File: config.mk
export PLATFORM = asap7
export DESIGN_NAME = spw_rx_credit_fifo
export DESIGN_NICKNAME = d
export VERILOG_FILES = /design/src/rtl/spw_rx_credit_fifo.sv
export SDC_FILE = /design/constraint.sdc
export NUM_CORES = 1
export LEC_CHECK = 0
export ABC_CLOCK_PERIOD_IN_PS = 560
export BUFFER_PORTS_ARGS = -buffer_cell BUFx4_ASAP7_75t_R
export CAP_MARGIN = 20
export CORE_MARGIN = 2
export CORE_UTILIZATION = 30
export CORNER = TC
export DETAILED_ROUTE_END_ITERATION = 8
export PLACE_DENSITY = 0.57
export SETUP_SLACK_MARGIN = 40.0
export SLEW_MARGIN = 30
export SYNTH_ARGS = -nofsm -noshare
export SYNTH_HDL_FRONTEND = slang
export SYNTH_SLANG_ARGS = --single-unit
File: constraint.sdc
# times in ps, capacitances in fF
create_clock -name rx_clk -period 560 [get_ports rx_clk]
set_input_delay 56 -clock rx_clk [delete_from_list [all_inputs] [get_ports rx_clk]]
set_output_delay 56 -clock rx_clk [all_outputs]
set_load 3 [all_outputs]
File: src/rtl/spw_rx_credit_fifo.sv
// SpaceWire receive buffer: show-ahead character FIFO plus FCT credit accounting.
// Grants credit in units of 8 only when every granted character is sure to have a slot.
module spw_rx_credit_fifo #(
  parameter int DEPTH = 64,
  parameter int AW    = 6
) (
  input  logic          rx_clk,
  input  logic          rx_reset,
  input  logic          link_run,
  input  logic [8:0]    rx_data_flag,
  input  logic          rx_buffer_write,
  input  logic          fct_ack,
  input  logic          rd_ready,
  output logic [8:0]    rd_data,
  output logic          rd_valid,
  output logic [AW:0]   fifo_count,
  output logic [5:0]    outstanding,
  output logic          fct_req,
  output logic          credit_error
);

  logic [8:0]    r_mem [DEPTH];
  logic [AW-1:0] r_wptr;
  logic [AW-1:0] r_rptr;
  logic [AW:0]   r_count;
  logic [5:0]    r_outst;
  logic          r_link;
  logic          r_cerr;

  logic          w_full;
  logic          w_wr_ok;
  logic          w_wr_bad;
  logic          w_rd;
  logic          w_ack;
  logic [AW+1:0] w_free;
  logic [AW+1:0] w_need;

  assign w_full   = (r_count == (AW+1)'(DEPTH));
  assign w_wr_ok  = rx_buffer_write && (r_outst != 6'd0) && !w_full;
  assign w_wr_bad = rx_buffer_write && !w_wr_ok;
  assign w_rd     = (r_count != '0) && rd_ready;

  // Link state is taken from the register so fct_req is purely a function of registered state
  assign w_free  = (AW+2)'(DEPTH) - {1'b0, r_count};
  assign w_need  = (AW+2)'(r_outst) + (AW+2)'(8);
  assign fct_req = r_link && (r_outst <= 6'd48) && (w_free >= w_need);
  assign w_ack   = fct_ack && fct_req;

  always_ff @(posedge rx_clk) begin
    if (rx_reset) begin
      r_wptr  <= '0;
      r_rptr  <= '0;
      r_count <= '0;
      r_outst <= '0;
      r_link  <= 1'b0;
      r_cerr  <= 1'b0;
    end else begin
      r_link <= link_run;
      r_cerr <= w_wr_bad;
      if (w_wr_ok) r_wptr <= r_wptr + 1'b1;
      if (w_rd)    r_rptr <= r_rptr + 1'b1;
      case ({w_wr_ok, w_rd})
        2'b10:   r_count <= r_count + 1'b1;
        2'b01:   r_count <= r_count - 1'b1;
        default: r_count <= r_count;
      endcase
      if (!link_run)
        r_outst <= '0;
      else
        r_outst <= r_outst + (w_ack ? 6'd8 : 6'd0) - (w_wr_ok ? 6'd1 : 6'd0);
    end
  end

  always_ff @(posedge rx_clk) begin
    if (w_wr_ok && !rx_reset) r_mem[r_wptr] <= rx_data_flag;
  end

  // Storage is not cleared on reset; the head is masked while empty instead
  assign rd_valid     = (r_count != '0);
  assign rd_data      = rd_valid ? r_mem[r_rptr] : 9'd0;
  assign fifo_count   = r_count;
  assign outstanding  = r_outst;
  assign credit_error = r_cerr;

endmodule
==> summary.md, run 1 <==
| Metric | Value |
|---|---|
| Core area | `1410 um^2` |
| Avg WL per Cell | `2.64 um` |
| Area occupied by multi-input gates | `212 um^2` |
| DIE AREA | `1740 um^2` |
| Crit path largest cell delay | `between 70 and 80 ps` |
| WS Path Type | `flop to output pin` |
| Via count | `28292` |
| Yosys Warn Count | `1` |
| Num CTS Buffers | `35` |
| Largest family of logic cells by synthesized area | `simple AND/OR/NAND/NOR gates` |
| Final Cycle Share | `a little under 100%` |
| CTS tree | `done` |
| WP buf/inv | `4` |
| Yosys cell types | `34` |
| Sequential-to-total area share from yosys stat | `41.6%` |
| Cell Pwr Density | `between 8000 and 9000 nW/um^2` |
| Max clock buf depth | `3` |
| Ant diodes | `0` |
| Critical Path RT | `504 ps` |
| CP arrival | `501 ps` |
| Syn Inst Count | `3448` |
| Synthesized area per cell | `between 0.1 and 0.15 um^2` |
| Slew Viols, Final | `0` |
| Design Area, Final | `448 um^2` |
| RSZ-0062 raised after global routing | `true` |
| Area share of and/or/nand/nor cells after synthesis | `between 20% and 30%` |
| Outcome | `complete, no violations` |
| Die width | `41.7 um` |
| Routability cong. | `0.550` |
| Die Y | `41.7 um` |
| Total track usage | `6.41%` |
| # port buffers | `39` |
| Mapped Nets | `~3500` |
| Starting Density | `30.2%` |
| Period minus WS final | `557 ps` |
| Final Non-Filler Cells | `roughly 3700` |
| I/O pin total | `40` |
| 1st-iter DRT viols | `628` |
| Register area | `178 um^2` |
| Max FO, Critical Path | `44` |
| Async S/R FF share, synth | `0%` |
| Fmax | `1800 MHz` |
| Pre-CTS WS | `approximately 70 ps` |
| Synthesis-to-layout area growth | `5.15%` |
| Placed instance count | `roughly 3600` |
| Hpwl dp | `5.55 mm` |
| Compound-cell area share of the yosys netlist | `21.2%` |
| Hold WS | `7.31 ps` |
| Top Family by Delay on Critical Path | `buffers and inverters` |
| Row count | `about 140` |
| Total gr overflow | `0` |
| Post-DP Area | `422 um^2` |
| # clock sinks | `609` |
| CP endpoint kind | `output pin` |
| Vias per inst | `7.66` |
| Worst rel slew slack | `28.4%` |
| Worst skew pair latency | `99 ps` |
| Worst VDD drop | `0.00570 V` |
| Final core utilization | `31.7%` |
| Worst setup margin | `2.99 ps` |
| Crit-path cells | `BUFx6f, BUFx12f, BUFx24, OA211x2, OR3x1, AND3x1, OR3x1, AND3x1, OA21x2, BUFx4` |
| # H-tree levels | `2` |
| Synthesized-area fraction occupied by adder cells | `0.174%` |
| Post-Route Skew | `11.8 ps` |
| First-pass GRT wire length | `14.2 mm` |
| Residual DRC | `0` |
| Number of global-route vias before repair | `between 20000 and 25000` |
| DRT antenna net count | `0` |
| Clock-pin slew on the worst setup and hold paths | `15 ps` |
| Crit-path slowest cell | `DFFHQNx3` |
| P_leak | `438 nW` |
| HP Class | `primary input to flop` |
| Top_reg_cell synth | `DFFHQNx1` |
| Pin count of the biggest net entering global routing | `81` |
| Post-synthesis xor/xnor area fraction | `0.414%` |
| Mapped cell area | `427 um^2` |
| NumNets Final | `around 3300` |
| Share of cells above drive strength 1 | `20.4%` |
| TritonRoute pass-1 iters | `4` |
| CTS root buf | `BUFx8` |
| Worst slew pin tran | `~230 ps` |
| Flops & latches, synth | `609` |
| Maxcap violations | `0` |
| Final setup fails | `0` |
| Total Wirelength | `9.75 mm` |
| Final hold vios | `0` |
| Startpoint types | `flop` |
| Fill cells | `around 6400` |
==> per-layer routing <==
metal	wire (um)	global-route usage (%)	up-vias
M7	0	0	-
M6	4	0	0
M1	-	-	11082
M2	4440	16.9	15903
M5	123	0.732	4
M4	754	1.29	94
M3	4420	12.2	1209
==> cell usage after synthesis, drive strengths merged (2+ instances only) <==
| cell | count | share of area, % |
|---|---|---|
| DFFHQN | 609 | 42 |
| NOR2 | 568 | 12 |
| AO21 | 509 | 10 |
| NAND2 | 373 | 7.7 |
| INV | 325 | 3.3 |
| OA211 | 295 | 8.1 |
| BUF | 286 | 5.4 |
| OR3 | 198 | 4.1 |
| AND3 | 114 | 2.3 |
| OA21 | 89 | 2.1 |
| OR2 | 14 | 0.29 |
| AND2 | 13 | 0.27 |
| XNOR2 | 9 | 0.34 |
| OR5 | 8 | 0.22 |
| OR4 | 6 | 0.14 |
| AND4 | 5 | 0.12 |
| OAI21 | 5 | 0.14 |
| NAND3 | 4 | 0.21 |
| AO221 | 3 | 0.10 |
| FA | 3 | 0.14 |
| AOI21 | 2 | 0.055 |
| XOR2 | 2 | 0.075 |
==> cells in the final DEF (no fill, tap or decap), drive strengths merged, types with 3 or more instances in the layout <==
| cell | Yosys | final |
|---|---|---|
| OAI21 | 5 | 5 |
| OR2 | 14 | 14 |
| NOR2 | 568 | 568 |
| AND3 | 114 | 114 |
| CKINVDC | 0 | 3 |
| XNOR2 | 9 | 9 |
| AO221 | 3 | 3 |
| INV | 325 | 329 |
| NAND3 | 4 | 4 |
| NAND2 | 373 | 373 |
| OR5 | 8 | 8 |
| AND2 | 13 | 13 |
| BUF | 286 | 177 |
| AO21 | 509 | 509 |
| OA211 | 295 | 295 |
| OR4 | 6 | 6 |
| DFFHQN | 609 | 609 |
| OR3 | 198 | 198 |
| OA21 | 89 | 89 |
| FA | 3 | 3 |
| AND4 | 5 | 5 |
==> worst register-to-register path, stage by stage (launching register included) <==
cell and delay, ps:
DFFHQNx1 91, AND5x2 70, NAND3x2 20, NAND3x2 42, OR5x1 112, NOR2x2 92
NOR2x1 26, AO21x1 20
==> final timing paths <==
path                       from            to  slack [ps]  depth (start not counted)
setup / recovery           flop    rd_data[0]           3                         10
hold / removal         rx_reset     r_wptr[2]           7                          3
setup reg to reg  fifo_count[3]  r_mem[19][1]          65                          7
hold reg to reg    r_mem[27][5]  r_mem[27][5]          65                          2
==> stage by stage <==
| stage | setup TNS, ps | total power, mW |
|---|---|---|
| 4_1_cts | 0 | 3.63 |
| 3_5_place_dp | 0 | 2.57 |
| 5_1_grt | -15.3 | 3.73 |
| 6_report | 0 | 3.64 |
| 3_3_place_gp | 0 | 2.57 |
| 2_1_floorplan | 0 | 2.38 |
==> report_power, final <==
group / switching (mW) / internal, mW
Combinational: 0.593 / 0.643
Sequential: 0.0514 / 1.37
Clock: 0.475 / 0.503
==> flip-flops by register name, indices dropped and copies added, names as in the netlist, named ones only <==
signal        cells
outstanding       6
credit_error      1
r_rptr            6
fifo_count        7
r_link            1
r_mem           576
r_wptr            6
==> logic make-up (layout without fill, tap and decap cells) <==
logic type / count (synthesis) / in the layout
flip-flops: 609 / 609
XOR/XNOR: 11 / 11
buffers and inverters: 611 / 509
adder cells (fa/ha/maj): 4 / 4
AND/OR/NAND/NOR: 1304 / 1304
AO/OA/AOI/OAI: 909 / 909
==> final cells by class <==
cell class                      instances  area share, %
Multi-Input combinational cell       2228           47.3
Sequential cell                       609           39.6
Timing Repair Buffer                  122           4.36
Inverter                              325           3.23
Clock buffer                           55           2.99
Tap cell                              348           2.26
Clock inverter                          7          0.283
==> what timing repair did <==
action,4_1_cts,5_1_grt
gates resized for setup,114,19
gates cloned,14,3
setup endpoints to repair,9,9
pin swaps,33,15
endpoints found under the hold margin,7,0
setup buffers,10,2
hold buffers,6,0
Power figures use the tool's default switching activity.
==> inputs of run 2 (changes only) <==
--- a/config.mk
+++ b/config.mk
@@ -9,10 +9,10 @@
 export BUFFER_PORTS_ARGS = -buffer_cell BUFx4_ASAP7_75t_R
 export CAP_MARGIN = 20
 export CORE_MARGIN = 2
-export CORE_UTILIZATION = 30
+export CORE_UTILIZATION = 25
 export CORNER = TC
 export DETAILED_ROUTE_END_ITERATION = 8
-export PLACE_DENSITY = 0.57
+export PLACE_DENSITY = 0.38
 export SETUP_SLACK_MARGIN = 40.0
 export SLEW_MARGIN = 30
 export SYNTH_ARGS = -nofsm -noshare
==> run 2 against run 1 <==
  * Via count up 1.6%
  * Combinational power up 5%
  * Routed wire length up 21%
==> summary.md, run 2 (synthesis gave the netlist of run 1 again) <==
| Metric | Value |
|---|---|
| CP arrival | `~490 ps` |
| Placed instance count | `3631` |
| Final Non-Filler Cells | `between 3000 and 4000` |
| CTS tree | `done` |
| NumNets Final | `3363` |
| Post-DP Area | `424 um^2` |
| DIE AREA | `2050 um^2` |
| # port buffers | `39` |
| Most common cell after layout, fill and taps aside | `DFFHQNx1` |
| Post-Route Skew | `~10 ps` |
| Hold WS | `8.99 ps` |
| Avg WL per Cell | `3.15 um` |
| Residual DRC | `0` |
| Pin count of the biggest net entering global routing | `81` |
| Total track usage | `6.43%` |
| Die Y | `45.3 um` |
| Startpoint types | `flop` |
| Die width | `45.3 um` |
| I/O pin total | `40` |
| Critical hold path startpoint | `rx_reset` |
| First-pass GRT wire length | `roughly 16 mm` |
| Largest Register | `r_mem` |
| DRT antenna net count | `0` |
| Worst slew pin tran | `between 200 and 250 ps` |
| Max FO, Critical Path | `8` |
| 1st-iter DRT viols | `~700` |
| Outcome | `complete, no violations` |
| Hpwl dp | `6.70 mm` |
| Clock-pin slew on the worst setup and hold paths | `16 ps` |
| Worst skew pair latency | `100 ps` |
| Hold Path Stages | `3` |
| # clock sinks | `609` |
| Ant diodes | `0` |
| Starting Density | `25.2%` |
| Fmax | `around 1800 MHz` |
| Final setup fails | `0` |
| Period minus WS final | `between 500 and 600 ps` |
| Largest register FFs | `576` |
| Number of global-route vias before repair | `24139` |
| R2r endpoint | `r_mem[43][8]` |
| Maxcap violations | `0` |
| RSZ-0062 raised after global routing | `true` |
| Worst VDD drop | `0.00254 V` |
| CTS root buf | `BUFx8` |
| Synthesis-to-layout area growth | `6.84%` |
| FF-to-FF Start | `fifo_count[2]` |
| Pre-CTS WS | `about 72 ps` |
| # H-tree levels | `2` |
| P_leak | `between 400 and 500 nW` |
| Core area | `1690 um^2` |
| Max clock buf depth | `3` |
| Hold worst-path end | `fifo_count[5]` |
| WS Path Type | `flop to output pin` |
| Via count | `28749` |
| Commonest cells after routing, fill and taps aside | `605 x DFFHQNx1, 512 x NOR2x1, 509 x AO21x1` |
| Final hold vios | `0` |
| Worst rel slew slack | `30.6%` |
| Row count | `152` |
| Cell Pwr Density | `8370 nW/um^2` |
| Total Wirelength | `11.8 mm` |
| HP Class | `primary input to flop` |
| Vias per inst | `7.65` |
| Routability cong. | `approximately 0.53` |
| Total gr overflow | `0` |
| Worst-case reg-to-reg path depth | `7` |
| Slew Viols, Final | `0` |
| Share of cells above drive strength 1 | `around a fifth` |
| FF-to-FF setup slack | `84 ps` |
| Critical Path RT | `504 ps` |
| Num CTS Buffers | `38` |
| CP endpoint kind | `output pin` |
| Final Cycle Share | `96.9%` |
| Design Area, Final | `roughly 460 um^2` |
| TritonRoute pass-1 iters | `4` |
| Final core utilization | `26.9%` |
| Worst setup margin | `17.3 ps` |
| Fill cells | `7571` |
-- run 2: changes by cell type in the layout (fill, tap and decap cells not counted), sizes merged --
cell	delta
CKINVDC	-2
INV	+6
BUF	+25
-- run 2: metrics by stage --
| stage | power [mW] | TNS [ps] |
|---|---|---|
| after floorplan | 2.38 | 0 |
| after global placement | 2.61 | 0 |
| after detailed placement | 2.61 | 0 |
| after CTS | 3.75 | 0 |
| after global routing | 3.93 | -2.71 |
| final | 3.81 | 0 |
-- run 2: cell type report --
class / instances / area, um^2 / area share (%)
Sequential cell: 609 / 178 / 39.0
Tap cell: 381 / 11.1 / 2.44
Inverter: 325 / 14.4 / 3.15
Timing Repair Buffer: 142 / 23.8 / 5.23
Clock inverter: 10 / 1.04 / 0.227
Timing Repair inverter: 1 / 0.0875 / 0.0192
Multi-Input combinational cell: 2228 / 212 / 46.5
Clock buffer: 60 / 15.7 / 3.45
-- run 2: worst max-delay path: stages, from the launching register on --
cell      delay (ps)
DFFHQNx3          67
BUFx6f            23
BUFx12f           18
BUFx12f           21
BUFx12f           19
NAND2x2            8
OA211x2           36
OR3x1             35
AND3x1            22
OR3x1             38
AND3x4            34
OA21x2            30
BUFx6f            21
-- run 2: how the worst max path moves through the flow --
stage | slack (ps) | end | from
floorplan | 96 | fifo_count[3] | fifo_count[4]
global placement | 72 | rd_data[2] | flop
detailed placement | 72 | rd_data[2] | flop
CTS | 10 | rd_data[7] | flop
global route | -1 | rd_data[2] | flop
finish | 17 | rd_data[1] | flop
-- run 2: power breakdown --
part / total, mW / internal (mW) / switching [mW]
clock: 1.09 / 0.593 / 0.502
combinational: 1.30 / 0.673 / 0.626
sequential: 1.42 / 1.37 / 0.0500
total: 3.81 / 2.64 / 1.18
-- run 2: routing by layer --
metal	vias to the layer above	GRT usage [%]	wire length, um
M1	11132	-	-
M4	103	1.02	453
M7	-	0	0
M3	778	13.1	5680
M2	16736	16.1	5530
M5	0	0.818	159
M6	0	0	0
-- run 2: timing repair --
item | 4_1_cts | 5_1_grt
hold buffers | 5 | 1
pin swaps | 30 | 63
hold endpoints to repair | 9 | 3
setup buffers | 7 | 7
gates cloned | 8 | 21
setup endpoints to repair | 10 | 10
resized for setup | 62 | 79
==> inputs of run 3 (changes only) <==
--- a/config.mk
+++ b/config.mk
@@ -7,7 +7,7 @@
 export LEC_CHECK = 0
 export ABC_CLOCK_PERIOD_IN_PS = 560
 export BUFFER_PORTS_ARGS = -buffer_cell BUFx4_ASAP7_75t_R
-export CAP_MARGIN = 20
+export CAP_MARGIN = 0
 export CORE_MARGIN = 2
 export CORE_UTILIZATION = 25
 export CORNER = TC
==> constraint.sdc (replaced) <==
# times in ps, capacitances in fF
create_clock -name rx_clk -period 560 [get_ports rx_clk]
set_input_delay 56 -clock rx_clk [delete_from_list [all_inputs] [get_ports rx_clk]]
set_output_delay 56 -clock rx_clk [all_outputs]
set_load 2 [all_outputs]
==> run 3 against run 2 <==
  * First-iteration DRC count decreased by 29%
  * Final cell count decreased by 0.11%
  * Register-to-register slack got worse by 5 ps
  * Worst setup slack got worse by 1.3 ps
  * Sequential power about the same
  * Worst hold slack improved by 0.094 ps
  * Fmax decreased by 0.23%
==> summary.md, run 3 (synthesis gave the netlist of run 1 again) <==
| Metric | Value |
|---|---|
| NumNets Final | `3359` |
| Post-Route Skew | `around 11 ps` |
| Worst setup margin | `about 16 ps` |
| # H-tree levels | `2` |
| Placed instance count | `around 3600` |
| Outcome | `complete, no violations` |
| Total track usage | `around 6.5%` |
| Crit-path slowest cell | `DFFHQNx3` |
| Largest register FFs | `576` |
| Num CTS Buffers | `39` |
| Worst rel slew slack | `about a fifth` |
| # port buffers | `39` |
| Pin count of the biggest net entering global routing | `roughly 100` |
| Slew Viols, Final | `0` |
| Period minus WS final | `between 500 and 600 ps` |
| Total Wirelength | `11.6 mm` |
| CTS tree | `done` |
| Maxcap violations | `0` |
| Fmax | `1840 MHz` |
| TritonRoute pass-1 iters | `4` |
| Synthesis-to-layout area growth | `6.20%` |
| Most common cell after layout, fill and taps aside | `DFFHQNx1` |
| Number of global-route vias before repair | `24417` |
| HP Class | `primary input to flop` |
| Via count | `28246` |
| I/O pin total | `40` |
| Fill cells | `7689` |
| Hpwl dp | `6.55 mm` |
| Final Non-Filler Cells | `3752` |
| Die Y | `45.3 um` |
| CTS root buf | `BUFx8` |
| Final hold vios | `0` |
| Worst slew pin tran | `254 ps` |
| Core area | `1690 um^2` |
| Routability cong. | `0.528` |
| Total gr overflow | `0` |
| Die width | `around 45 um` |
| Commonest cells after routing, fill and taps aside | `605 x DFFHQNx1, 512 x NOR2x1, 509 x AO21x1` |
| 1st-iter DRT viols | `493` |
| Max clock buf depth | `3` |
| Avg WL per Cell | `between 3 and 4 um` |
| CP arrival | `488 ps` |
| Startpoint types | `flop` |
| CP endpoint kind | `output pin` |
| Total Neg Setup Slack | `0 ps` |
| Starting Density | `25.2%` |
| Vias per inst | `approximately 7.5` |
| WS Path Type | `flop to output pin` |
| Final Cycle Share | `a little over nine tenths` |
| Critical Path RT | `504 ps` |
| Crit path largest cell delay | `roughly 82 ps` |
| Register area | `178 um^2` |
| DIE AREA | `2050 um^2` |
| # clock sinks | `609` |
| First-pass GRT wire length | `16.2 mm` |
| DRT antenna net count | `0` |
| Final core utilization | `26.8%` |
| Area occupied by multi-input gates | `212 um^2` |
| P_leak | `approximately 440 nW` |
| Cell Pwr Density | `around 8300 nW/um^2` |
| Ant diodes | `0` |
| Final setup fails | `0` |
| Max FO, Critical Path | `37` |
| Clock-pin slew on the worst setup and hold paths | `17 ps` |
| RSZ-0062 raised after global routing | `true` |
| WP buf/inv | `3` |
| Crit-path cells | `BUFx12f, BUFx10, OA211x2, OR3x1, AND3x1, OR3x1, AND3x1, OA21x2, BUFx4` |
| Pre-CTS WS | `77.2 ps` |
| Worst skew pair latency | `100 ps` |
| Row count | `152` |
| Share of cells above drive strength 1 | `21.0%` |
| Pwr Total | `~3.8 mW` |
| Top Family by Delay on Critical Path | `simple AND/OR/NAND/NOR gates` |
| Residual DRC | `0` |
| Largest Register | `r_mem` |
| Worst VDD drop | `between 0.002 and 0.0025 V` |
[run 3: changes by cell type in the layout (fill, tap and decap cells not counted), moves of 2 or more]
cell,delta
BUFx10,+2
AND3x2,-3
BUFx2,-3
BUFx12f,-13
BUFx8,-2
BUFx6f,-2
AND3x4,+2
BUFx4,+3
BUFx3,+9
[run 3: power breakdown]
part	internal, mW	leakage (nW)	total [mW]	switching [mW]
sequential	1.37	130	1.42	0.0502
combinational	0.658	289	1.27	0.610
clock	0.588	25.1	1.09	0.497
[run 3: layout make-up]
type	instances	area share (%)
inverters	325	3.18
repair buffers	136	4.66
clock inverters	10	0.183
clock buffers	61	3.46
repair inverters	2	0.0386
multi-input cells	2228	46.8
well taps	381	2.45
flip-flops and latches	609	39.2
[run 3: worst register-to-register path: stages (launching register included)]
cell	delay [ps]
DFFHQNx1	80
AND5x2	66
NAND3x2	21
NAND3x2	46
OR5x1	114
NOR2x2	86
NOR2x1	29
AO21x1	20
[run 3: final timing paths]
kind	depth (start not counted)	from	slack, ps	endpoint
worst max-delay path	9	flop	16	rd_data[2]
worst max register to register	7	fifo_count[4]	79	r_mem[63][8]
worst min register to register	2	r_mem[31][2]	65	r_mem[31][2]
worst min-delay path	3	rx_reset	9	fifo_count[5]
[run 3: routing by layer]
layer  wire (um)  GRT usage, %  vias up
M1             -             -    11126
M2          5460          16.2    16317
M3          5570          13.3      713
M4           404         0.963       90
M5           142         0.753        0
M6             0             0        0
M7             0             0        -
[run 3: metrics by stage]
stage                     instance area, um^2  hold WS [ps]
after floorplan                           427          57.9
after global placement                    424          65.5
after detailed placement                  424          65.2
after CTS                                 450         0.509
after global routing                      453          4.96
final                                     453          9.09
[run 3: what timing repair did]
item	CTS	global route
cloned	16	3
hold buffers	5	1
endpoints found under the hold margin	8	6
setup endpoints to repair	9	10
resized for setup	76	11
setup buffers	15	2
pin swaps	39	26
